**src/rtl/universal_shift_reg.sv**
```systemverilog
// Universal WIDTH-bit shift register with complement output, seven data modes and
// an autonomous N-shift burst sequencer. Optional parity output via SHREG_PARITY_EN.
module universal_shift_reg #(
    parameter int               WIDTH     = 8,
    parameter logic [WIDTH-1:0] RESET_VAL = '0,
    parameter int               CNT_W     = 4
) (
    input  logic             clk,
    input  logic             reset,
    input  logic             en,
    input  logic [2:0]       mode,
    input  logic [WIDTH-1:0] d,
    input  logic             sin,
    input  logic             start,
    input  logic [CNT_W-1:0] count,
    output logic [WIDTH-1:0] q,
    output logic [WIDTH-1:0] q_n,
    output logic             sout,
    output logic             busy,
    output logic             done
`ifdef SHREG_PARITY_EN
    ,
    output logic             parity
`endif
);

    typedef enum logic [2:0] {
        MODE_HOLD  = 3'b000,
        MODE_LOAD  = 3'b001,
        MODE_SHL   = 3'b010,
        MODE_SHR   = 3'b011,
        MODE_ROTL  = 3'b100,
        MODE_ROTR  = 3'b101,
        MODE_ASR   = 3'b110,
        MODE_CLEAR = 3'b111
    } mode_e;

    typedef enum logic {
        ST_IDLE,
        ST_RUN
    } state_e;

    typedef struct packed {
        logic [WIDTH-1:0] data;
        logic             sout;
    } op_res_t;

    state_e           state_q, state_d;
    mode_e            mode_lat_q, mode_lat_d;
    logic [CNT_W-1:0] cnt_q, cnt_d;
    logic [WIDTH-1:0] data_q, data_d;
    logic [WIDTH-1:0] qn_q;
    logic             sout_q, sout_d;
    logic             done_q, done_d;
    logic             accept;
    op_res_t          op_res;

    // sout only moves on shift/rotate modes; every other mode returns the old value.
    function automatic op_res_t apply_op(mode_e m, logic [WIDTH-1:0] cur,
                                         logic s_in, logic s_out);
        op_res_t r;
        r.data = cur;
        r.sout = s_out;
        case (m)
            MODE_LOAD:  r.data = d;
            MODE_SHL:   begin r.data = {cur[WIDTH-2:0], s_in};      r.sout = cur[WIDTH-1]; end
            MODE_SHR:   begin r.data = {s_in, cur[WIDTH-1:1]};      r.sout = cur[0];       end
            MODE_ROTL:  begin r.data = {cur[WIDTH-2:0], cur[WIDTH-1]}; r.sout = cur[WIDTH-1]; end
            MODE_ROTR:  begin r.data = {cur[0], cur[WIDTH-1:1]};    r.sout = cur[0];       end
            MODE_ASR:   begin r.data = {cur[WIDTH-1], cur[WIDTH-1:1]}; r.sout = cur[0];    end
            MODE_CLEAR: r.data = RESET_VAL;
            default:    r.data = cur;
        endcase
        return r;
    endfunction

    assign accept = (state_q == ST_IDLE) && start && (count != '0) &&
                    (mode inside {MODE_SHL, MODE_SHR, MODE_ROTL, MODE_ROTR, MODE_ASR});

    always_comb begin
        // NOTE: every combinational output gets a default first so no latch is inferred.
        state_d    = state_q;
        mode_lat_d = mode_lat_q;
        cnt_d      = cnt_q;
        data_d     = data_q;
        sout_d     = sout_q;
        done_d     = 1'b0;
        op_res     = '{data: data_q, sout: sout_q};

        unique case (state_q)
            ST_IDLE: begin
                if (accept) begin
                    state_d    = ST_RUN;
                    mode_lat_d = mode_e'(mode);
                    cnt_d      = count;
                end else if (en) begin
                    op_res = apply_op(mode_e'(mode), data_q, sin, sout_q);
                    data_d = op_res.data;
                    sout_d = op_res.sout;
                end
            end
            ST_RUN: begin
                if (en) begin
                    op_res = apply_op(mode_lat_q, data_q, sin, sout_q);
                    data_d = op_res.data;
                    sout_d = op_res.sout;
                    cnt_d  = cnt_q - 1'b1;
                    if (cnt_q == 1) begin
                        state_d = ST_IDLE;
                        done_d  = 1'b1;
                    end
                end
            end
            default: state_d = ST_IDLE;
        endcase
    end

    // NOTE: registers update with non-blocking assignments so all flops sample together.
    always_ff @(posedge clk) begin
        if (reset) begin
            state_q    <= ST_IDLE;
            mode_lat_q <= MODE_HOLD;
            cnt_q      <= '0;
            data_q     <= RESET_VAL;
            qn_q       <= ~RESET_VAL;
            sout_q     <= 1'b0;
            done_q     <= 1'b0;
        end else begin
            state_q    <= state_d;
            mode_lat_q <= mode_lat_d;
            cnt_q      <= cnt_d;
            data_q     <= data_d;
            qn_q       <= ~data_d;
            sout_q     <= sout_d;
            done_q     <= done_d;
        end
    end

    assign q    = data_q;
    assign q_n  = qn_q;
    assign sout = sout_q;
    assign busy = (state_q == ST_RUN);
    assign done = done_q;

`ifdef SHREG_PARITY_EN
    logic parity_q;

    always_ff @(posedge clk) begin
        if (reset) parity_q <= ^RESET_VAL;
        else       parity_q <= ^data_d;
    end

    assign parity = parity_q;
`endif

endmodule

```
**config.mk**
```make
export PLATFORM = ihp-sg13g2
export DESIGN_NAME = universal_shift_reg
export DESIGN_NICKNAME = d
export VERILOG_FILES = /design/src/rtl/universal_shift_reg.sv
export SDC_FILE = /design/constraint.sdc
export NUM_CORES = 1
export LEC_CHECK = 0
export ABC_AREA = 1
export BUFFER_PORTS_ARGS = -buffer_cell sg13g2_buf_1
export CORE_UTILIZATION = 56
export DETAILED_ROUTE_END_ITERATION = 6
export PLACE_DENSITY = 0.81
export REMOVE_ABC_BUFFERS = 1
export SYNTH_ARGS = -nofsm -noshare
export SYNTH_HDL_FRONTEND = slang
export SYNTH_SLANG_ARGS = --single-unit
```
**constraint.sdc**
```tcl
create_clock -name clk -period 2.4 [get_ports clk]
set_input_delay 0.48 -clock clk [delete_from_list [all_inputs] [get_ports clk]]
set_output_delay 0.48 -clock clk [all_outputs]
set_load 0.005 [all_outputs]
```
**Yosys cells after proc, flatten, opt, wreduce, memory -nomap -nowiden**

Index checks and enable logic that the tools add are counted.

- Bits of input ports: 20
- Logic and storage cells: 65
- Bits in registers: 26

- Reduce and logical (&&, ||, !) cells: 13
- Equal/unequal tests: 21
- Mux-type cells: 20
- Bitwise gates (word level): 3
- $add $sub $neg: 1

Operator list:

| cell | count |
|---|---|
| 8-bit case mux with 7 select lines | 2 |
| 3-bit equality test (second input constant) | 8 |
| 8-bit two-way mux | 3 |
| 8-bit case mux with 2 select lines | 1 |
| 3-bit by 2-bit equality test with 1-bit output (second input constant) | 4 |
| 3-bit OR reduction | 3 |
| 4-bit two-way mux | 2 |
| 2-bit != test (second input constant) | 4 |
| 8-bit NOT | 1 |
| 1-bit case mux with 2 select lines | 4 |
| 4-bit case mux with 2 select lines | 1 |
| 1-bit two-way mux | 7 |
| 3-bit by 1-bit equality test with 1-bit output (second input constant) | 2 |
| 3-bit != test (second input constant) | 2 |
| 5-bit AND reduction | 1 |
| 5-bit nonzero test | 1 |
| 4-bit by 1-bit equality test with 1-bit output (second input constant) | 1 |
| 2-bit AND reduction | 2 |
| 4-bit nonzero test | 1 |
| 2-bit OR reduction | 2 |
| 4-bit by 1-bit subtractor with 4-bit output (second input constant) | 1 |
| 1-bit logical AND | 3 |
| 1-bit NOT | 2 |

**Logic depth before layout (Yosys ltp)**

Gate-level depths: netlist of the first run.

- Depth in word-level cells: 7
- Depth in mapped cells: 13
- Mapped depth without buffers: 13

**Worst setup path before layout of the first run**

Ideal clock, no wire load.

- Kind: input-to-reg
- From: input port mode[1]
- To: register qn_q[1], in the netlist q_n[1]
- Stages on the path: 10
- Required time: 2282 ps
- Path buffers: 0
- Arrival: 1169 ps
- Library setup time: 118 ps
- Path slack: 1113 ps
- Cell sequence: inv_4 -> nand2_2 -> nand2_2 -> nor2_2 -> nand2_2 -> nand3_1 -> nand2_1 -> inv_1 -> nor3_2 -> nand2b_1

- Word-level cells in the longest chain between the ends: 6

RTL lines:

| element | RTL line | text |
|---|---|---|
| from (decl) | 11 | `input logic [2:0] mode,` |
| 3-bit equality test, or another cell as far along | 64 | `case (m)` |
| 8-bit case mux with 7 select lines / 5-bit nonzero test (equally long branches) | 64, 78 |  |
| 8-bit two-way mux / 1-bit logical AND (equally long branches) | 96, 77 |  |
| 8-bit two-way mux * | 92 | `if (accept) begin` |
| 8-bit case mux with 2 select lines * | 90 | `unique case (state_q)` |
| 8-bit NOT * | 133 | `qn_q <= ~data_d;` |
| to (signal assigned) | 125 | `qn_q <= ~RESET_VAL;` |
| to (signal assigned) | 133 |  |
| to (decl) | 52 | `logic [WIDTH-1:0] qn_q;` |

Mark *: on every way between the ends. The rest lies on a longest branch, timed or not.
A chain may end at the register's enable or synchronous reset.

**Final worst setup path of the first run**

Ends and elaborated chain as after synthesis.

==> reports/qor.tcl, run 1 <==
set qor(outcome) {complete, no violations}
set qor(timing.clock.skew_ps) 8.42
set qor(post-synth-top-count-cell) {nand2_1}
set qor(worst_ep_arrival_time_ps) 1500
set qor(insertion_delay_ps) 200
set qor(sum_neg_setup_slack_ps) 0
set qor(cts_inserted_buffers) 5
set qor(synthesis.area_um2) 3270
set qor(start_kind) {primary input}
set qor(drt-vias-per-instance) 5.58
set qor(clockRootBuffer) {buf_4}
set qor(leakage_power_of_the_design_nw) 112
set qor(die_w_um) 111
set qor(globalRouteTotalUtil_pct) 8.23
set qor(avgSynthCellArea_um2) 12.5
set qor(fin_nets) 357
set qor(post-synth-top-area-cell) {dfrbpq_1}
set qor(final-hold-violation-count) 0
set qor(drt-wirelength-per-cell_um) 20.5
set qor(critical_path_class) {in -> reg}
set qor(antenna-diode-count) 0
set qor(detail_route.wirelength_um) 6890
set qor(placeableCoreArea_um2) 5450
set qor(ys_top_cells_by_count) {58 x nand2_1, 30 x a21oi_1, 27 x inv_1, 26 x dfrbpq_1, 24 x nor2_1}
set qor(fillers) 290
set qor(place_hpwl_um) 5490
set qor(worstPathMaxFanout) 7
set qor(cts.repair_timing.setup_buffer_count) 0
set qor(pin_count_of_the_biggest_net_entering_global_routing) 9
set qor(drt_iter0_markers) 184
set qor(critPathCaptureType) {register}
set qor(cts_tree) {built}
set qor(first_pass_grt_wire_length_um) 11500
set qor(timing.critical_path.cells) {buf_1 -> nand2_1 -> nor2_2 -> nor2_2 -> nand2_2 -> nand3_1 -> nand2_1 -> inv_1 -> nor3_2 -> nand2b_1}
set qor(io_pins) 39
set qor(route.detailed.drc) 0
set qor(layout_min_cycle_time_ps) 1430
set qor(maxSlewViolCount) 0
set qor(max-cap-violations) 0
set qor(finalWeightedCongestion) 0.481
set qor(antenna_violations_before_repair) 0
set qor(timing.final.setup_violations) 0
set qor(number_of_instances_in_the_synthesized_netlist) 262
set qor(yosys_warnings) 1
set qor(port_buf_inserts) 38
set qor(vias) 1881
set qor(max-slew-margin-rel_pct) 85.5
set qor(pre_antenna_drt_iters) 4
set qor(syn2layout_area_growth_pct) 17.5
set qor(first_global_vias) 1899
set qor(fp-row-count) 19
set qor(htree_num_levels) 2
set qor(starting_density_pct) 60.1
set qor(postSynthRegisterBits) 26
set qor(power_density_nw_per_um2) 262
set qor(crit_path_max_incr_delay_ps) 290
set qor(globalRoute.totalOverflow) 0
set qor(cts-resized-gates) 0
set qor(min_path_type) {reg -> reg}
set qor(floorplan.die.height_um) 111
set qor(critical_path.slowest_cell) {nand3_1}
set qor(placedCellCount) 330
set qor(synth.area.top_cells) {dfrbpq_1 39%, nand2_1 13%, a21oi_1 8.3%}
set qor(worst_ir_drop_vdd_v) 0.00335
set qor(synth-seq-area-share_pct) 38.9
set qor(nWellTaps) 0
set qor(number_of_max_fanout_violations_in_the_final_report) 0
set qor(layout_worst_path_cycle_share_pct) 59.4
set qor(clock_tree.buffer_depth) 2
set qor(worst_pin_slew_ps) 364
set qor(post_layout_cell_count) 337
set qor(setup_repair_after_global_routing_missed_its_margin) {no}
set qor(synth.top_cell.area_share_pct) 38.9
set qor(cts-hold-fix-buffers) 0
set qor(clock-sinks) 26
set qor(die_area_um2) 12400
set qor(fmaxAchievable_mhz) 701
set qor(synth_flop_cell) {dfrbpq_1}
set qor(final_antenna_net_count) 0
set qor(layout-drive-gt1-share_pct) 8.31
set qor(clkTransAtPathRegs_ps) 40
set qor(timing.critical_path.required_ps) 2470
set qor(synth_cell_type_count) 24
## through the flow
stage | total power [mW] | instance area (um^2) | util [%] | worst slack, ps | hold WS [ps]
2_1_floorplan | 0.770 | 3410 | - | 1100 | 287
3_3_place_gp | 0.836 | 3760 | 69.1 | 857 | 314
3_5_place_dp | 0.840 | 3760 | 69.1 | 791 | 317
4_1_cts | 1.01 | 3850 | 70.6 | 985 | 332
5_1_grt | 1.06 | 3850 | 70.6 | 845 | 362
6_report | 1.01 | 3850 | 70.6 | 974 | 334
## layout by cell type, fill, tap and decap left out
cell and instances:
nor3_2 5, tiehi 26, buf_4 5, o21ai_1 14, nand4_1 2, buf_1 48
a22oi_1 13, nor2_1 24, and3_1 1, inv_2 4, a21oi_1 30, a21oi_2 1
and2_1 2, dfrbpq_1 26, nand2b_1 10, nor2_2 5, a221oi_1 1, nand2_2 6
nor3_1 5, a21o_1 5, inv_4 2, nand2_1 58, nand3_1 15, inv_1 29
## kinds of logic (layout without fill, tap and decap cells)
| group | Yosys count | count (layout) | share of synthesized area (%) |
|---|---|---|---|
| and+or+nand+nor | 133 | 133 | 34.3 |
| buffers and inverters | 38 | 88 | 7.26 |
| AOI/OAI and AO/OA | 64 | 64 | 19.3 |
| other | 1 | 26 | 0.222 |
| DFF | 26 | 26 | 38.9 |
## routing by layer
metal | up-vias | track usage [%] | wire length, um
Metal1 | 1015 | - | -
Metal2 | 785 | 22.3 | 3630
Metal3 | 81 | 11.9 | 2810
Metal4 | 0 | 0 | 455
Metal5 | - | 0 | 0
## sequential cells by signal, summed over array words and instances, names as in the netlist
register / count
q_n: 8
sout: 1
busy: 1
done: 1
mode_lat_q: 3
cnt_q: 4
q: 8
## power by group
group	internal [mW]	switching, mW
clock network	0.0796	0.0926
logic	0.0691	0.119
registers	0.621	0.0252
total	0.770	0.237
## path summary, 6_finish.rpt
check                                    from       end  slack (ps)  depth (start not counted)
worst min-delay path                 cnt_q[3]  cnt_q[3]         330                          2
worst max register to register  mode_lat_q[1]      sout        1090                          9
worst max-delay path                  mode[1]    q_n[1]         970                         10
worst min register to register       cnt_q[3]  cnt_q[3]         330                          2
## critical path, delay by kind of cell
kind	cells	cell delay [ps]
AND/OR/NAND/NOR	8	820
buffers and inverters	2	190
## final cells by class
type	count	area (um^2)	share of cell area [%]
Clock buffer	5	72.6	1.89
Clock inverter	2	10.9	0.283
Inverter	33	198	5.14
Multi-Input combinational cell	197	1750	45.6
Sequential cell	26	1270	33.1
Tie cell	26	189	4.91
Timing Repair Buffer	48	348	9.06
No activity file was read; power rests on OpenSTA's default activity.
==> run 2, diff against run 1 <==
--- a/config.mk
+++ b/config.mk
@@ -7,9 +7,9 @@
 export LEC_CHECK = 0
 export ABC_AREA = 1
 export BUFFER_PORTS_ARGS = -buffer_cell sg13g2_buf_1
-export CORE_UTILIZATION = 56
+export CORE_UTILIZATION = 51
 export DETAILED_ROUTE_END_ITERATION = 6
-export PLACE_DENSITY = 0.81
+export PLACE_DENSITY = 0.78
 export REMOVE_ABC_BUFFERS = 1
 export SYNTH_ARGS = -nofsm -noshare
 export SYNTH_HDL_FRONTEND = slang
==> constraint.sdc (replaced) <==
create_clock -name clk -period 1.2 [get_ports clk]
set_input_delay 0.24 -clock clk [delete_from_list [all_inputs] [get_ports clk]]
set_output_delay 0.24 -clock clk [all_outputs]
set_load 0.005 [all_outputs]
==> run 2 against run 1 <==
Compared with the run above:
- design area rose by 5.9%
- sequential share of layout area fell by 1.8 points
- total power rose by 100%
- first-iteration DRC count fell by 50%
- flip-flop and latch count did not move
- final cell count rose by 5.3%
- non-clock buffer count rose by 18
- setup slack got worse by 890 ps
- critical endpoint is now q_n[5]
- largest cell class unchanged
==> reports/qor.tcl, run 2 (synthesis results as in run 1) <==
set qor(outcome) {complete, no violations}
set qor(placeableCoreArea_um2) 6020 ;# +11%
set qor(critPathCaptureType) {register}
set qor(internal_power_mw) 1.57 ;# +100%
set qor(place_hpwl_um) 5490 ;# about the same
set qor(final-hold-violation-count) 0 ;# unchanged
set qor(critPathTopFamily) {simple AND/OR/NAND/NOR gates}
set qor(insertion_delay_ps) 200 ;# about the same
set qor(port_buf_inserts) 38 ;# unchanged
set qor(layout.cell_area.non_filler_um2) 4070 ;# +5.9%
set qor(antenna_violations_before_repair) 0 ;# unchanged
set qor(start_kind) {register}
set qor(power.share.clock_pct) 16.9 ;# -0.2 points
set qor(max-cap-violations) 0 ;# unchanged
set qor(cts-hold-fix-buffers) 0 ;# unchanged
set qor(detail_route.wirelength_um) 7050 ;# +2.3%
set qor(fp-row-count) 20 ;# +1
set qor(worst_ir_drop_vdd_v) 0.00474 ;# +41%
set qor(hold-worst-slack_ps) 282 ;# -51.9 ps
set qor(first_global_vias) 1966 ;# +3.5%
set qor(ff2ff_path_depth) 10 ;# +1
set qor(io_pins) 39 ;# unchanged
set qor(layout_min_cycle_time_ps) 1120
set qor(globalRoute.totalOverflow) 0 ;# unchanged
set qor(maxSlewViolCount) 0 ;# unchanged
set qor(crit_path_max_incr_delay_ps) 210 ;# -80 ps
set qor(number_of_max_fanout_violations_in_the_final_report) 0 ;# unchanged
set qor(cts_tree) {built}
set qor(worst_pin_slew_ps) 263 ;# -101 ps
set qor(worst-path-buf-inv) 3 ;# +1
set qor(most_used_cell_along_the_critical_path) {nand2_1}
set qor(rrSetupSlack_ps) 80 ;# -1010 ps
set qor(layout.cells.most_common_list) {58 x nand2_1, 57 x buf_1, 30 x a21oi_1}
set qor(clock-sinks) 26 ;# unchanged
set qor(area_after_dpl_um2) 3950 ;# +5.0%
set qor(sum_neg_setup_slack_ps) 0 ;# unchanged
set qor(antenna-diode-count) 0 ;# unchanged
set qor(timing.final.setup_violations) 0 ;# unchanged
set qor(pin_count_of_the_biggest_net_entering_global_routing) 9 ;# unchanged
set qor(net-switching-power_mw) 0.487 ;# +110%
set qor(first_pass_grt_wire_length_um) 11400 ;# -0.88%
set qor(clockRootBuffer) {buf_4}
set qor(share_seq_of_total_power_pct) 62.7 ;# -1.5 points
set qor(fmaxAchievable_mhz) 896
set qor(layout-drive-gt1-share_pct) 11.5 ;# +3.2 points
set qor(fillers) 330 ;# +14%
set qor(cts_inserted_buffers) 5 ;# unchanged
set qor(starting_density_pct) 54.3 ;# -5.8 points
set qor(worst-path-stages) 10 ;# unchanged
set qor(drt-wirelength-per-cell_um) 19.9 ;# -2.9%
set qor(route.detailed.drc) 0 ;# unchanged
set qor(final_antenna_net_count) 0 ;# unchanged
set qor(max-slew-margin-rel_pct) 89.5 ;# +4.0 points
set qor(regToRegEndpoint) {q_n[5]}
set qor(htree_num_levels) 2 ;# unchanged
set qor(vias) 1959 ;# +4.1%
set qor(nWellTaps) 0 ;# unchanged
set qor(drt-vias-per-instance) 5.52 ;# -1.1%
set qor(timing.clock.skew_ps) 5.01 ;# -3.41 ps
set qor(leakage_power_of_the_design_nw) 140 ;# +25%
set qor(clock_tree.buffer_depth) 2 ;# unchanged
set qor(pre_antenna_drt_iters) 4 ;# unchanged
set qor(die_w_um) 115 ;# +3.3%
set qor(floorplan.die.height_um) 115 ;# +3.3%
set qor(layout_worst_path_cycle_share_pct) 93.0
set qor(hold_path_cells) 3 ;# +1
set qor(die_area_um2) 13300 ;# +6.7%
set qor(timing.critical_path.cells) {buf_1 -> nand3_1 -> nand2_2 -> buf_8 -> a22oi_1 -> a21o_1 -> nand2_1 -> nand2_1 -> inv_1 -> nand2_1}
set qor(swShare_pct) 23.6 ;# +0.10 points
set qor(timing.critical_path.required_ps) 1280 ;# -1190 ps
set qor(worst_slack_ps) 83.8 ;# -890 ps
set qor(pwr-share-comb_pct) 20.4 ;# +1.7 points
set qor(critical_path_class) {reg -> reg}
set qor(place_ws_ps) -24.5 ;# -815 ps
set qor(clkTransAtPathRegs_ps) 50 ;# about the same
set qor(syn2layout_area_growth_pct) 24.4
set qor(critical_path.slowest_cell) {dfrbpq_2}
set qor(globalRouteTotalUtil_pct) 7.79 ;# -0.43 points
set qor(drt_iter0_markers) 92 ;# -50%
set qor(finalWeightedCongestion) 0.487 ;# +1.3%
set qor(worst_ep_arrival_time_ps) 1200 ;# -300 ps
set qor(fin_nets) 375 ;# +5.0%
set qor(capture_point_of_the_critical_path) {q_n[5]}
set qor(min_path_type) {in -> reg}
set qor(worstPathMaxFanout) 7 ;# unchanged
set qor(most_frequent_standard_cell_in_the_layout_excluding_fill_and_tap_cells) {nand2_1}
set qor(startpoint) {mode_lat_q[1]}
set qor(power_density_nw_per_um2) 506 ;# +93%
set qor(worst_r2r_startpoint) {mode_lat_q[1]}
-- run 2: cell types whose count changed in the layout (fill, tap and decap cells not counted) --
cell	delta
buf_1	+9
buf_2	+4
buf_8	+5
dfrbpq_1	-2
dfrbpq_2	+2
inv_1	-2
inv_2	+2
-- run 2: metrics by stage --
step	util, %	cells	power (mW)
5_1_grt	67.6	355	2.16
3_3_place_gp	65.6	344	1.71
6_report	67.6	355	2.06
3_5_place_dp	65.6	344	1.72
2_1_floorplan	-	282	1.54
4_1_cts	67.0	351	2.06
-- run 2: layout make-up --
cell class	count	area (um^2)	share of cell area [%]
clock buffers	5	72.6	1.78
clock inverters	2	10.9	0.267
inverters	33	201	4.94
multi-input cells	197	1750	43.1
flip-flops and latches	26	1280	31.4
tie cells	26	189	4.63
repair buffers	66	568	13.9
-- run 2: power groups by stage --
stage	registers (mW)	logic, mW	clock network [mW]
2_1_floorplan	1.30	0.238	0
3_3_place_gp	1.30	0.404	0
3_5_place_dp	1.31	0.413	0
4_1_cts	1.29	0.414	0.357
5_1_grt	1.30	0.474	0.389
6_report	1.29	0.421	0.349
-- run 2: worst min path at each step --
| stage | startpoint | end | slack [ps] |
|---|---|---|---|
| final | count[0] | cnt_q[0] | 280 |
| after global routing | count[0] | cnt_q[0] | 290 |
| after CTS | count[0] | cnt_q[0] | 280 |
| after detailed placement | cnt_q[1] | cnt_q[1] | 320 |
| after global placement | cnt_q[2] | cnt_q[2] | 310 |
| after floorplan | cnt_q[2] | cnt_q[2] | 290 |
-- run 2: per-layer routing --
metal	vias up	GRT usage (%)	wire length (um)
Metal2	867	19.6	3790
Metal3	45	12.4	3070
Metal5	-	0	0
Metal4	0	0	193
Metal1	1047	-	-
-- run 2: what timing repair did --
| item | in CTS | in global routing |
|---|---|---|
| setup buffers | 0 | 4 |
| resized for setup | 0 | 5 |
| setup endpoints to repair | 0 | 12 |
-- run 2: worst min-delay path, cell delays in order --
cell and delay (ps):
buf_1 60, o21ai_1 90, a21oi_1 60
==> run 3, diff against run 2 <==
--- a/config.mk
+++ b/config.mk
@@ -6,9 +6,9 @@
 export NUM_CORES = 1
 export LEC_CHECK = 0
 export ABC_AREA = 1
-export BUFFER_PORTS_ARGS = -buffer_cell sg13g2_buf_1
-export CORE_UTILIZATION = 51
+export CORE_UTILIZATION = 57
 export DETAILED_ROUTE_END_ITERATION = 6
+export DONT_BUFFER_PORTS = 1
 export PLACE_DENSITY = 0.78
 export REMOVE_ABC_BUFFERS = 1
 export SYNTH_ARGS = -nofsm -noshare
==> run 3 against run 2 <==
Compared with the run above:
- maximum frequency grew 3.2%
- worst hold slack got worse by 190 ps
- routed wire length is 4.6% lower
- combinational power shrank 16%
- critical endpoint is now sout
==> reports/qor.tcl, run 3 (synthesis results as in run 1) <==
set qor(outcome) {complete, no violations}
set qor(postLayoutCoreUtil_pct) 68.9 ;# +1.3 points
set qor(layout.cells.most_common_list) {58 x nand2_1, 30 x a21oi_1, 27 x inv_1}
set qor(internal_power_mw) 1.54 ;# -2.0%
set qor(final_antenna_net_count) 0 ;# unchanged
set qor(starting_density_pct) 60.5 ;# +6.1 points
set qor(critPathCaptureType) {register}
set qor(start_kind) {register}
set qor(max-slew-margin-rel_pct) 92.8 ;# +3.3 points
set qor(critical_path.slowest_cell) {dfrbpq_1}
set qor(nWellTaps) 0 ;# unchanged
set qor(power_density_nw_per_um2) 537 ;# +6.0%
set qor(final-hold-violation-count) 0 ;# unchanged
set qor(layout-drive-gt1-share_pct) 13.1 ;# +1.5 points
set qor(drt-vias-per-instance) 5.79 ;# +4.9%
set qor(area.sequential_um2) 1280 ;# +0.14%
set qor(share_seq_of_total_power_pct) 65.1 ;# +2.4 points
set qor(cts-hold-fix-buffers) 0 ;# unchanged
set qor(number_of_max_fanout_violations_in_the_final_report) 0 ;# unchanged
set qor(timing.critical_path.required_ps) 1280 ;# about the same
set qor(fin_nets) 334 ;# -11%
set qor(maxSlewViolCount) 0 ;# unchanged
set qor(finalWeightedCongestion) 0.482 ;# -1.1%
set qor(layout_min_cycle_time_ps) 1080 ;# -34.4 ps
set qor(cts_tree) {built}
set qor(grt_most_used_layer) {Metal2}
set qor(port_buf_inserts) 0 ;# -100%
set qor(max-cap-violations) 0 ;# unchanged
set qor(first_pass_grt_wire_length_um) 10900 ;# -5.0%
set qor(detail_route.wirelength_um) 6730 ;# -4.6%
set qor(clock-sinks) 26 ;# unchanged
set qor(cts_inserted_buffers) 5 ;# unchanged
set qor(critPathTopFamily) {buffers and inverters}
set qor(most_frequent_standard_cell_in_the_layout_excluding_fill_and_tap_cells) {nand2_1}
set qor(grt_use_metal2_pct) 20.4 ;# +0.85 points
set qor(place_hpwl_um) 5150 ;# -6.2%
set qor(vias) 1818 ;# -7.2%
set qor(floorplan.die.height_um) 111 ;# -3.8%
set qor(fmaxAchievable_mhz) 924 ;# +3.2%
set qor(antenna_violations_before_repair) 0 ;# unchanged
set qor(timing.clock.skew_ps) 7.19 ;# +2.18 ps
set qor(layout.cell_area.non_filler_um2) 3730 ;# -8.4%
set qor(grt_use_metal3_pct) 12.2 ;# -0.19 points
set qor(min_path_type) {in -> reg}
set qor(clkTransAtPathRegs_ps) 50 ;# about the same
set qor(critical_path_class) {reg -> reg}
set qor(swShare_pct) 22.9 ;# -0.75 points
set qor(drt_iter0_markers) 99 ;# +7.6%
set qor(clock_tree.buffer_depth) 2 ;# unchanged
set qor(clockRootBuffer) {buf_4}
set qor(timing.final.setup_violations) 0 ;# unchanged
set qor(worst_pin_slew_ps) 180 ;# -82.9 ps
set qor(most_used_cell_along_the_critical_path) {nor2_1}
set qor(worst_ep_arrival_time_ps) 1170 ;# -30 ps
set qor(layout_worst_path_cycle_share_pct) 90.1 ;# -2.9 points
set qor(area_after_dpl_um2) 3550 ;# -10%
set qor(route.detailed.drc) 0 ;# unchanged
set qor(htree_num_levels) 2 ;# unchanged
set qor(placeableCoreArea_um2) 5410 ;# -10%
set qor(setup_repair_after_global_routing_missed_its_margin) {no}
set qor(leakage_power_of_the_design_nw) 120 ;# -14%
set qor(pin_count_of_the_biggest_net_entering_global_routing) 10 ;# +1
set qor(io_pins) 39 ;# unchanged
set qor(globalRoute.totalOverflow) 0 ;# unchanged
set qor(worst_ir_drop_vdd_v) 0.00518 ;# +9.3%
set qor(globalRouteTotalUtil_pct) 7.90 ;# +0.11 points
set qor(crit_path_max_incr_delay_ps) 190 ;# -20 ps
set qor(antenna-diode-count) 0 ;# unchanged
set qor(insertion_delay_ps) 200 ;# about the same
set qor(power.share.clock_pct) 17.2 ;# +0.3 points
set qor(net-switching-power_mw) 0.458 ;# -6.0%
set qor(rrSetupSlack_ps) 120 ;# +30 ps
set qor(die_area_um2) 12300 ;# -7.4%
set qor(drt-wirelength-per-cell_um) 21.4 ;# +7.8%
set qor(pwr-share-comb_pct) 17.7 ;# -2.7 points
set qor(global_route.usage.metal4_pct) 0 ;# unchanged
set qor(fillers) 288 ;# -13%
set qor(first_global_vias) 1757 ;# -11%
set qor(worst-path-buf-inv) 3 ;# unchanged
set qor(timing.critical_path.cells) {inv_2 -> buf_1 -> buf_2 -> nor2_1 -> o21ai_1 -> nand2b_1 -> nand2_1 -> nor2_1}
set qor(fp-row-count) 19 ;# -5.0%
set qor(worstPathMaxFanout) 8 ;# +1
set qor(die_w_um) 111 ;# -3.8%
set qor(syn2layout_area_growth_pct) 14.0
set qor(pre_antenna_drt_iters) 4 ;# unchanged
set qor(multi_input_comb_area_um2) 1760 ;# +0.21%
-- run 3: cell types whose count changed in the layout (fill, tap and decap cells not counted) --
cell      delta
buf_1       -39
buf_4        +2
buf_8        -4
dfrbpq_1     -1
dfrbpq_2     +1
nor2_1       -1
nor2_2       +1
-- run 3: final cells by class --
cell class / count / area share (%)
inverter: 33 / 5.40
timing repair buffer: 25 / 5.89
tie: 26 / 5.06
clock inverter: 2 / 0.292
clock buffer: 5 / 1.95
sequential: 26 / 34.3
multi-input combinational: 197 / 47.1
-- run 3: power groups by stage --
stage / Sequential [mW] / Clock [mW] / Combinational [mW]
floorplan: 1.30 / 0 / 0.238
global placement: 1.32 / 0 / 0.320
detailed placement: 1.32 / 0 / 0.324
CTS: 1.30 / 0.358 / 0.326
global route: 1.31 / 0.392 / 0.400
finish: 1.30 / 0.344 / 0.354
-- run 3: layer usage --
metal / wire [um] / up-vias
Metal3: 2980 / 62
Metal5: 0 / -
Metal1: - / 963
Metal4: 290 / 0
Metal2: 3460 / 793
-- run 3: metrics by stage --
stage	setup slack, ps	total power [mW]	cells	TNS (ps)	hold WS (ps)
after detailed placement	45.8	1.64	299	0	302
after global placement	58.1	1.64	299	0	301
final	118	2.00	314	0	93.4
after global routing	6.93	2.10	314	0	78.4
after floorplan	-64.5	1.54	282	-616	287
after CTS	31.2	1.99	306	0	87.1
-- run 3: what timing repair did --
action | CTS | global route
gates resized for setup | 0 | 9
endpoints found under the setup margin | 0 | 15
setup buffers | 0 | 8
-- run 3: worst reg2reg max path, stage by stage, from the launching register on --
cell	delay [ps]
dfrbpq_1	190
inv_2	50
buf_1	170
buf_2	180
nor2_1	70
o21ai_1	140
nand2b_1	90
nand2_1	50
nor2_1	30
-- run 3: final timing paths --
kind | endpoint | start | cells after the start
setup / recovery | sout | busy | 8
hold / removal | q[7] | reset | 1
setup reg to reg | sout | busy | 8
hold reg to reg | cnt_q[3] | cnt_q[3] | 2
